--- src/rtl/core_pkg.sv ---
// Shared core definitions: instruction width, PC step and the fetch entry layout.
package core_pkg;
  localparam int ILEN   = 32;
  localparam int PC_INC = 4;
  localparam int PC_W   = 32;

  // One buffered fetch: the instruction word together with the PC it came from.
  typedef struct packed {
    logic [PC_W-1:0] pc;
    logic [ILEN-1:0] instr;
  } fetch_entry_t;
endpackage

--- src/rtl/ifetch_prefetch_if.sv ---
// Bus bundle of the prefetcher: redirect input, memory request/response port
// and the instruction port toward the fetch unit.
interface ifetch_prefetch_if
  import core_pkg::*;
#(
  parameter int XLEN = 32
) ();
  logic            redirect_valid;
  logic [XLEN-1:0] redirect_pc;
  logic            mem_req_valid;
  logic            mem_req_ready;
  logic [XLEN-1:0] mem_req_addr;
  logic            mem_resp_valid;
  logic [ILEN-1:0] mem_resp_data;
  logic            instr_valid;
  logic            instr_ready;
  logic [ILEN-1:0] instr;
  logic [XLEN-1:0] instr_pc;

  // Prefetcher side.
  modport master (
    input  redirect_valid, redirect_pc,
    input  mem_req_ready, mem_resp_valid, mem_resp_data,
    input  instr_ready,
    output mem_req_valid, mem_req_addr,
    output instr_valid, instr, instr_pc
  );

  // Core / memory side.
  modport slave (
    output redirect_valid, redirect_pc,
    output mem_req_ready, mem_resp_valid, mem_resp_data,
    output instr_ready,
    input  mem_req_valid, mem_req_addr,
    input  instr_valid, instr, instr_pc
  );
endinterface

--- src/rtl/ifetch_prefetch_sync_fifo.sv ---
// Small in-order FIFO with push/pop/flush and an occupancy count.
// Pushing into a full FIFO is the caller's problem; the prefetcher's credit
// scheme guarantees it never happens.
module sync_fifo #(
  parameter int WIDTH = 64,
  parameter int DEPTH = 4,
  parameter int CW    = $clog2(DEPTH + 1)
) (
  input  logic             clk,
  input  logic             reset,
  input  logic             flush,
  input  logic             push,
  input  logic [WIDTH-1:0] din,
  input  logic             pop,
  output logic [WIDTH-1:0] dout,
  output logic [CW-1:0]    count
);
  localparam int AW = (DEPTH > 1) ? $clog2(DEPTH) : 1;

  logic [WIDTH-1:0] mem_q [DEPTH];
  logic [AW-1:0]    wr_q, rd_q;
  logic [CW-1:0]    count_q;

  // Storage array: data only, no reset needed since count gates validity.
  always_ff @(posedge clk) begin
    if (push && !flush) mem_q[wr_q] <= din;
  end

  // Pointers and occupancy; flush empties the FIFO in one cycle.
  always_ff @(posedge clk or posedge reset) begin
    if (reset) begin
      wr_q    <= '0;
      rd_q    <= '0;
      count_q <= '0;
    end else if (flush) begin
      wr_q    <= '0;
      rd_q    <= '0;
      count_q <= '0;
    end else begin
      if (push) wr_q <= wr_q + AW'(1);
      if (pop)  rd_q <= rd_q + AW'(1);
      count_q <= count_q + CW'(push) - CW'(pop);
    end
  end

  assign dout  = mem_q[rd_q];
  assign count = count_q;
endmodule

--- src/rtl/ifetch_prefetch.sv ---
// Instruction prefetch buffer. Issues sequential word fetches as long as every
// live in-flight request has a guaranteed FIFO slot, buffers {pc, instr} in
// order, and on redirect flushes the FIFO and counts the in-flight responses
// that must be thrown away.
module ifetch_prefetch
  import core_pkg::*;
#(
  parameter int              XLEN     = 32,
  parameter int              DEPTH    = 4,
  parameter logic [XLEN-1:0] RESET_PC = '0
) (
  input logic               clk,
  input logic               reset,
  ifetch_prefetch_if.master bus
);
  localparam int CW = $clog2(DEPTH + 1);
  localparam int EW = XLEN + ILEN;

  logic [XLEN-1:0] fetch_pc_q, fetch_pc_d;
  logic [XLEN-1:0] resp_pc_q,  resp_pc_d;
  logic [CW-1:0]   outstanding_q, outstanding_d;
  logic [CW-1:0]   drop_q, drop_d;

  logic [CW-1:0]   fifo_cnt;
  logic [EW-1:0]   fifo_din, fifo_dout;
  logic [CW:0]     used;
  logic [XLEN-1:0] redir_tgt;
  logic            redir, req_valid, accept, resp, push, pop, head_valid;

  assign redir     = bus.redirect_valid;
  assign resp      = bus.mem_resp_valid;
  assign redir_tgt = bus.redirect_pc & ~XLEN'(3);

  // Slots already promised: buffered entries plus live (non-stale) requests.
  assign used      = {1'b0, fifo_cnt} + {1'b0, outstanding_q} - {1'b0, drop_q};
  assign req_valid = !reset && !redir && (used < (CW+1)'(DEPTH));
  assign accept    = req_valid && bus.mem_req_ready;

  assign head_valid = (fifo_cnt != '0);
  assign push       = resp && !redir && (drop_q == '0);
  assign pop        = head_valid && bus.instr_ready && !redir;
  assign fifo_din   = {resp_pc_q, bus.mem_resp_data};

  sync_fifo #(
    .WIDTH (EW),
    .DEPTH (DEPTH),
    .CW    (CW)
  ) u_fifo (
    .clk   (clk),
    .reset (reset),
    .flush (redir),
    .push  (push),
    .din   (fifo_din),
    .pop   (pop),
    .dout  (fifo_dout),
    .count (fifo_cnt)
  );

  // Next-state for fetch/response PCs and the in-flight/drop counters.
  always_comb begin
    fetch_pc_d    = fetch_pc_q;
    resp_pc_d     = resp_pc_q;
    outstanding_d = outstanding_q + CW'(accept) - CW'(resp);
    drop_d        = drop_q;
    if (redir) begin
      // Everything still in flight after this cycle's response is stale.
      fetch_pc_d = redir_tgt;
      resp_pc_d  = redir_tgt;
      drop_d     = outstanding_q - CW'(resp);
    end else begin
      if (accept) fetch_pc_d = fetch_pc_q + XLEN'(PC_INC);
      if (resp) begin
        if (drop_q != '0) drop_d    = drop_q - CW'(1);
        else              resp_pc_d = resp_pc_q + XLEN'(PC_INC);
      end
    end
  end

  // Control state register.
  always_ff @(posedge clk or posedge reset) begin
    if (reset) begin
      fetch_pc_q    <= RESET_PC;
      resp_pc_q     <= RESET_PC;
      outstanding_q <= '0;
      drop_q        <= '0;
    end else begin
      fetch_pc_q    <= fetch_pc_d;
      resp_pc_q     <= resp_pc_d;
      outstanding_q <= outstanding_d;
      drop_q        <= drop_d;
    end
  end

  assign bus.mem_req_valid = req_valid;
  assign bus.mem_req_addr  = fetch_pc_q;
  assign bus.instr_valid   = head_valid;
  // Head fields forced to zero when empty so reset clears them immediately.
  assign bus.instr         = head_valid ? fifo_dout[ILEN-1:0]  : '0;
  assign bus.instr_pc      = head_valid ? fifo_dout[EW-1:ILEN] : '0;
endmodule

--- src/flat_wrapper.sv ---
// flat-port wrapper written by rule: the top's interface ports become plain ports
module ifetch_prefetch_flat import core_pkg::*;
#(
  parameter int              XLEN     = 32,
  parameter int              DEPTH    = 4,
  parameter logic [XLEN-1:0] RESET_PC = '0
)
  (clk, reset, bus_redirect_valid, bus_redirect_pc, bus_mem_req_ready, bus_mem_resp_valid, bus_mem_resp_data, bus_instr_ready, bus_mem_req_valid, bus_mem_req_addr, bus_instr_valid, bus_instr, bus_instr_pc);
  ifetch_prefetch_if #(.XLEN(XLEN)) bus_i ();
  input logic clk;
  input logic reset;
  input wire logic [$bits(bus_i.redirect_valid)-1:0] bus_redirect_valid;
  input wire logic [$bits(bus_i.redirect_pc)-1:0] bus_redirect_pc;
  input wire logic [$bits(bus_i.mem_req_ready)-1:0] bus_mem_req_ready;
  input wire logic [$bits(bus_i.mem_resp_valid)-1:0] bus_mem_resp_valid;
  input wire logic [$bits(bus_i.mem_resp_data)-1:0] bus_mem_resp_data;
  input wire logic [$bits(bus_i.instr_ready)-1:0] bus_instr_ready;
  output wire logic [$bits(bus_i.mem_req_valid)-1:0] bus_mem_req_valid;
  output wire logic [$bits(bus_i.mem_req_addr)-1:0] bus_mem_req_addr;
  output wire logic [$bits(bus_i.instr_valid)-1:0] bus_instr_valid;
  output wire logic [$bits(bus_i.instr)-1:0] bus_instr;
  output wire logic [$bits(bus_i.instr_pc)-1:0] bus_instr_pc;
  assign bus_i.redirect_valid = bus_redirect_valid;
  assign bus_i.redirect_pc = bus_redirect_pc;
  assign bus_i.mem_req_ready = bus_mem_req_ready;
  assign bus_i.mem_resp_valid = bus_mem_resp_valid;
  assign bus_i.mem_resp_data = bus_mem_resp_data;
  assign bus_i.instr_ready = bus_instr_ready;
  assign bus_mem_req_valid = bus_i.mem_req_valid;
  assign bus_mem_req_addr = bus_i.mem_req_addr;
  assign bus_instr_valid = bus_i.instr_valid;
  assign bus_instr = bus_i.instr;
  assign bus_instr_pc = bus_i.instr_pc;
  ifetch_prefetch #(.XLEN(XLEN), .DEPTH(DEPTH), .RESET_PC(RESET_PC)) u_core (.clk(clk), .reset(reset), .bus(bus_i));
endmodule
--- config.mk ---
export PLATFORM = ihp-sg13g2
export DESIGN_NAME = ifetch_prefetch_flat
export DESIGN_NICKNAME = d
export VERILOG_FILES = /design/src/rtl/core_pkg.sv /design/src/rtl/ifetch_prefetch_if.sv /design/src/rtl/ifetch_prefetch_sync_fifo.sv /design/src/rtl/ifetch_prefetch.sv /design/src/flat_wrapper.sv
export SDC_FILE = /design/constraint.sdc
export NUM_CORES = 1
export LEC_CHECK = 0
export ABC_AREA = 1
export BUFFER_PORTS_ARGS = -buffer_cell sg13g2_buf_2
export CAP_MARGIN = 15
export CORE_MARGIN = 18
export CORE_UTILIZATION = 35
export DETAILED_ROUTE_END_ITERATION = 8
export PLACE_DENSITY = 0.59
export SYNTH_ARGS = -nofsm -noshare
export SYNTH_HDL_FRONTEND = slang
export SYNTH_HIERARCHICAL = 1
export SYNTH_SLANG_ARGS = --single-unit
--- constraint.sdc ---
create_clock -name clk -period 4.5 [get_ports clk]
set_clock_uncertainty 0.15 [all_clocks]
set_input_delay 0.45 -clock clk [delete_from_list [all_inputs] [get_ports clk]]
set_output_delay 0.45 -clock clk [all_outputs]
set_load 0.005 [all_outputs]
# Yosys cells after proc, flatten, opt, wreduce, memory -nomap -nowiden
# Memories as Yosys holds them, arrays and structs flattened.
# Index checks and enable logic that the tools add are counted.
# op_classes
addsub	12
n_lt_le_gt_ge	1
eq_ne	1
mux	17
reduce_logical	20
# op_table
op	n
32-bit 2-to-1 mux	7
32-bit by 3-bit adder with 32-bit output (second input constant)	2
3-bit 2-to-1 mux	4
2-bit nonzero test	5
3-bit by 1-bit subtractor with 3-bit output	3
1-bit logical AND	8
2-bit 2-to-1 mux	4
3-bit by 1-bit adder with 3-bit output	2
3-bit nonzero test	2
2-bit by 1-bit adder with 2-bit output (second input constant)	2
3-bit by 3-bit adder with 4-bit output	1
4-bit by 3-bit < comparator with 1-bit output (second input constant)	1
2-bit AND reduction	2
4-bit by 3-bit subtractor with 4-bit output	1
3-bit logical NOT	1
3-bit by 1-bit subtractor with 3-bit output (second input constant)	1
1-bit logical NOT	2
1-bit 2-to-1 mux	2
2-bit != test (second input constant)	1
# totals
ff_bits	77
ramBits	256
in_bits	70
output_inout_bits	98
elab_cells	59
memories	1
# memory_table
name	depth	word_bits	rd	rd_ports_with_merged_regs	wr	line_no	rtl
u_core.u_fifo.mem_q	4	64	1	0	1	ifetch_prefetch_sync_fifo.sv:20	logic [WIDTH-1:0] mem_q [DEPTH];

# Longest topological paths before layout
# logic_depth
ltp_word	7
ltp_mapped	22
mapped_depth_nobuf	20

# Hierarchy
# The synthesis kept the hierarchy.
# by_module_without_submodules
mod	n_inst	cells_each	area_per_inst_um2	seq_area_each_um2
sync_fifo	1	1301	21882.9	12884.1
ifetch_prefetch	1	610	7949.4	3233.3

# Worst setup path before layout
# No wires, ideal clock.
# synth_path
kind	register to register
startpoint	reg u_core.fetch_pc_q[2] (netlist: u_core/bus.mem_req_addr[2])
endpoint	reg u_core.fetch_pc_q[31] (netlist: u_core/bus.mem_req_addr[31])
setup_ns	0.117
t_arrival_ns	1.878
required_ns	4.233
slack_ns	2.355
path_stages_with_launch	23
n_path_buf	2
period_less_slack_ns	2.145
cell_sequence	dfrbpq_1 nand2_2 nor2b_2 nand2_2 nor2_2 nand2_2 nor2b_2 nand2_2 nor2b_2 nand2_2 nor2b_2 nand3_1 buf_4 nor3_2 nand3_1 nor2b_2 nand4_1 buf_4 nor2_2 nand2_2 nand2b_2 nand3_1 nand2_1
# synth_via
elab_chain_cells	3
# synth_lines
element	line_no	rtl
start, declared	ifetch_prefetch.sv:19	logic [XLEN-1:0] fetch_pc_q, fetch_pc_d;
start signal, assigned	ifetch_prefetch.sv:87	fetch_pc_q <= fetch_pc_d;
32-bit by 3-bit adder with 32-bit output	ifetch_prefetch.sv:71	if (accept) fetch_pc_d = fetch_pc_q + XLEN'(PC_INC);
32-bit 2-to-1 mux	ifetch_prefetch.sv:71	
32-bit 2-to-1 mux	ifetch_prefetch.sv:65	if (redir) begin
# No other way between the ends. The select of a mux whose other input is x is not followed.
# A chain may end at the register's enable or synchronous reset.

# Final worst setup path
# layout_path
startpoint	reg u_core.u_fifo.rd_q[0]
endpoint	out bus_instr_pc[13]
# layout_via
elab_chain_cells	2
# layout_lines
element	line_no	rtl
start, declared	ifetch_prefetch_sync_fifo.sv:21	logic [AW-1:0] wr_q, rd_q;
start signal, assigned	ifetch_prefetch_sync_fifo.sv:41	if (pop) rd_q <= rd_q + AW'(1);
memory 4 x 64 bit	--	
via u_core.fifo_dout[45]	ifetch_prefetch.sv:25	logic [EW-1:0] fifo_din, fifo_dout;
32-bit 2-to-1 mux	ifetch_prefetch.sv:99	assign bus.instr_pc = head_valid ? fifo_dout[EW-1:ILEN] : '0;
end, declared	flat_wrapper.sv:22	output wire logic [$bits(bus_i.instr_pc)-1:0] bus_instr_pc;
# The timed path passes the listed nets, and every way through them passes these cells.

==> summary.md <==
| Metric | Value |
|---|---|
| Most frequent cells in the layout | `sg13g2_nand2_1, sg13g2_dfrbpq_1, sg13g2_o21ai_1, sg13g2_tiehi, sg13g2_buf_1` |
| Areal power density over the cells | `258 nW/um^2` |
| Cell chain of the critical path | `inv_1 > buf_1 > buf_1 > buf_1 > buf_1 > buf_1 > nand2_1 > a22oi_1 > nor2b_1 > buf_2` |
| Clock tree from TritonCTS | `built` |
| Initial drt markers | `593` |
| Insertion delay to the later sink of the worst-skew pair | `280 ps` |
| Vias per std cell | `5.62` |
| Chip Height | `328 microns` |
| Post-synthesis cell area | `just under 30,000 sq um` |
| DRT antenna net count | `0` |
| Leading post-synthesis cells by cell area | `sg13g2_dfrbpq_1, sg13g2_nand2_1, sg13g2_o21ai_1` |
| Hold-fix buffers at CTS | `0` |
| Detail-routed net length per standard cell | `24.0 microns` |
| Placer Congestion | `0.515` |
| Worst slack on hold paths | `137 ps` |
| Achievable clock frequency | `0.363 GHz` |
| CTS root buffer | `sg13g2_buf_16` |
| Total Negative Setup Slacks | `0 ps` |
| Post-DP Area | `33,000 sq um` |
| Site row count | `77` |
| Half-perimeter wire length after detailed placement | `about 46 mm` |
| Final Total Pwr | `9.18 mW` |
| Class of the tightest hold or removal check | `flip-flop to flip-flop` |
| Pin count of the biggest net entering global routing | `9` |
| Crit. End Element | `output pin` |
| Mean instance size in the synthesized netlist | `15.6 sq um` |
| First-pass GRT wire length | `92.5 mm` |
| Total instance count after detailed placement | `around 2,400` |
| Pins over their fanout limit | `0` |
| Peak per-stage delay on the critical path | `260 ps` |
| Status | `finished, final reports clean` |
| Maximum buffer depth of the clock tree | `3` |
| Setup slack after placement | `1800 ps` |
| Pin slew with the least headroom to its limit | `approximately 540 ps` |
| Crit path required time | `about 3900 ps` |
| Final hold violation count | `0` |
| Commonest non-fill, non-tap cell in the layout | `sg13g2_nand2_1` |
| Core box area | `84,800 sq um` |
| Total Routing Usage GR | `7.06%` |
| Leakage power total | `3230 nW` |
| Number of design rule violations left after detail routing | `0` |
| Gate count of the mapped netlist | `1,911` |
| Post-synthesis sequential area ratio | `54.0%` |
| Post-CTS Repair Setup Buffers | `0` |
| Library cell appearing most often on the critical path | `sg13g2_buf_1` |
| Die extent in x | `around 330 microns` |
| Largest area contributor in the netlist | `sg13g2_dfrbpq_1` |
| Number of global-route vias before repair | `around 15,000` |
| FF+latch count, synth | `329` |
| Fraction of layout cells with a size suffix above 1 | `10.2%` |
| Number of buffers added by the clock tree synthesis step | `51` |
| Count of synthesis-stage warnings from yosys | `5` |
| Total of endpoints with negative setup slack in the final report | `0` |
| Design Area, Final | `35,600 sq um` |
| Min Tclk post-route | `2750 ps` |
| Number of max-cap violations | `0` |
| Critical path launch point type | `flip-flop` |
| Area of the die | `around 110,000 sq um` |
| Critical path peak fanout | `8` |
| Post-cts gate resize count | `0` |
| Tap cells | `0` |
| # diodes | `0` |
| Final cell count without fillers | `2,445` |
| Core utilization of the finished layout | `42.0%` |
| Peak ir drop on the vdd network | `around 3.0 mV` |
| Aggregate global routing overflow | `0` |
| Highest-delay cell along the critical path | `sg13g2_dfrbpq_1` |
| Setup repair after global routing missed its margin | `no` |
| Number of fill cells | `5,320` |
| Number of buffers added on ports | `about 160` |
| Maximum level of the CTS H-tree | `3` |
| Prevailing post-synth register cell | `sg13g2_dfrbpq_1` |
| Multi-input combinational cell area | `11,200 sq um` |
| Number of iterations in the first detailed-routing pass | `4` |
| Final worst setup slack | `1750 ps` |
| Worst slew margin relative to its limit | `78.3%` |
| Initial cell density of the core | `35.2%` |
| Wire length after detailed routing | `58.6 mm` |
| Number of max-slew violations in the final report | `0` |
| P&R area growth vs syn | `19.3%` |
| Via count | `13,800` |
| Data arrival time at the worst-slack endpoint | `2150 ps` |
| Number of sinks driven by the clock tree | `329` |
| Nets@finish | `2,509` |
| Final period utilization | `61.2%` |
| Clock-pin slew on the worst setup and hold paths | `roughly 20 ps` |
| I/O pin count | `168` |
| Number of antenna violations at the first check in global routing | `0` |
| FF/Latch Area | `roughly 16,000 sq um` |
| Critical setup path kind | `flip-flop to output pin` |
| Area fraction of the dominant cell type after synthesis | `54.0%` |
| Count of different cell masters after synthesis | `34` |
## final timing paths
kind | cells past startpoint | end | startpoint | slack, ps
setup reg to reg | 20 | u_core/bus.mem_req_addr[31]$_DFFE_PP0P_ | u_core/bus.mem_req_addr[2]$_DFFE_PP0P_ | 1750
min in group asynchronous | 2 | u_core/outstanding_q[1]$_DFF_PP0_ | reset | 360
max in group asynchronous | 6 | u_core/resp_pc_q[12]$_DFFE_PP0P_ | reset | 2800
setup / recovery | 10 | bus_instr_pc[13] | u_core/u_fifo/rd_q[0]$_DFFE_PP0P_ | 1750
hold / removal | 2 | u_core/u_fifo/mem_q[2][47]$_DFFE_PP_ | u_core/u_fifo/mem_q[2][47]$_DFFE_PP_ | 140
hold reg to reg | 2 | u_core/u_fifo/mem_q[2][47]$_DFFE_PP_ | u_core/u_fifo/mem_q[2][47]$_DFFE_PP_ | 140
## layer usage
metal	wire, microns	part of all wire (%)	GRT usage (%)	vias to the layer above
Metal5	0	0	0	-
Metal4	753	1.3	0	0
Metal3	28500	49	12.7	170
Metal2	29300	50	15.8	6198
Metal1	-	-	-	7382
## synthesized netlist by cell type (4+ instances only)
cell / count
sg13g2_nor2_1: 48
sg13g2_xor2_1: 11
sg13g2_buf_4: 45
sg13g2_nor2_2: 4
sg13g2_o21ai_1: 303
sg13g2_xnor2_1: 17
sg13g2_nand3b_1: 4
sg13g2_buf_8: 14
sg13g2_inv_1: 149
sg13g2_nor3_1: 6
sg13g2_buf_1: 53
sg13g2_nand2_2: 8
sg13g2_nand3_1: 53
sg13g2_a22oi_1: 99
sg13g2_dfrbpq_1: 329
sg13g2_nand2b_1: 7
sg13g2_nor3_2: 5
sg13g2_buf_2: 23
sg13g2_nand2_1: 471
sg13g2_nor2b_1: 69
sg13g2_a21oi_1: 167
sg13g2_nor2b_2: 5
## critical path: cells and delay by family, from the launching register on
family                 cells  cell delay, ps
AND/OR/NAND/NOR            2             220
flip-flops                 1             260
buffers and inverters      7            1250
AO/OA/AOI/OAI              1             160
## sequential cells by signal, indices dropped and copies added (netlist names)
signal,flops
u_core/u_fifo/count,3
u_core/outstanding_q,3
u_core/bus.mem_req_addr,30
u_core/drop_q,3
u_core/u_fifo/mem_q,256
u_core/resp_pc_q,30
u_core/u_fifo/wr_q,2
u_core/u_fifo/rd_q,2
## layout make-up
| type | count | area share, % |
|---|---|---|
| tie cells | 260 | 5.30 |
| multi-input cells | 1293 | 31.6 |
| clock buffers | 58 | 7.39 |
| inverters | 151 | 2.34 |
| flip-flops and latches | 329 | 45.3 |
| repair buffers | 353 | 8.05 |
| clock inverters | 1 | 0.0153 |
## power breakdown
group / total, mW / internal, mW / switching (mW)
Clock: 2.79 / 1.87 / 0.913
Sequential: 4.85 / 4.62 / 0.226
Combinational: 1.54 / 0.664 / 0.876
## cell families (layout without fill, tap and decap cells)
group	Yosys count	in the layout	synth area share, %
AND/OR/NAND/NOR	693	693	18.3
AO/OA/AOI/OAI	572	572	18.0
flip-flops	329	329	54.0
buffers and inverters	287	563	8.23
XOR/XNOR	28	28	1.36
other	2	260	0.0487
(Power assumes the default switching activity.)
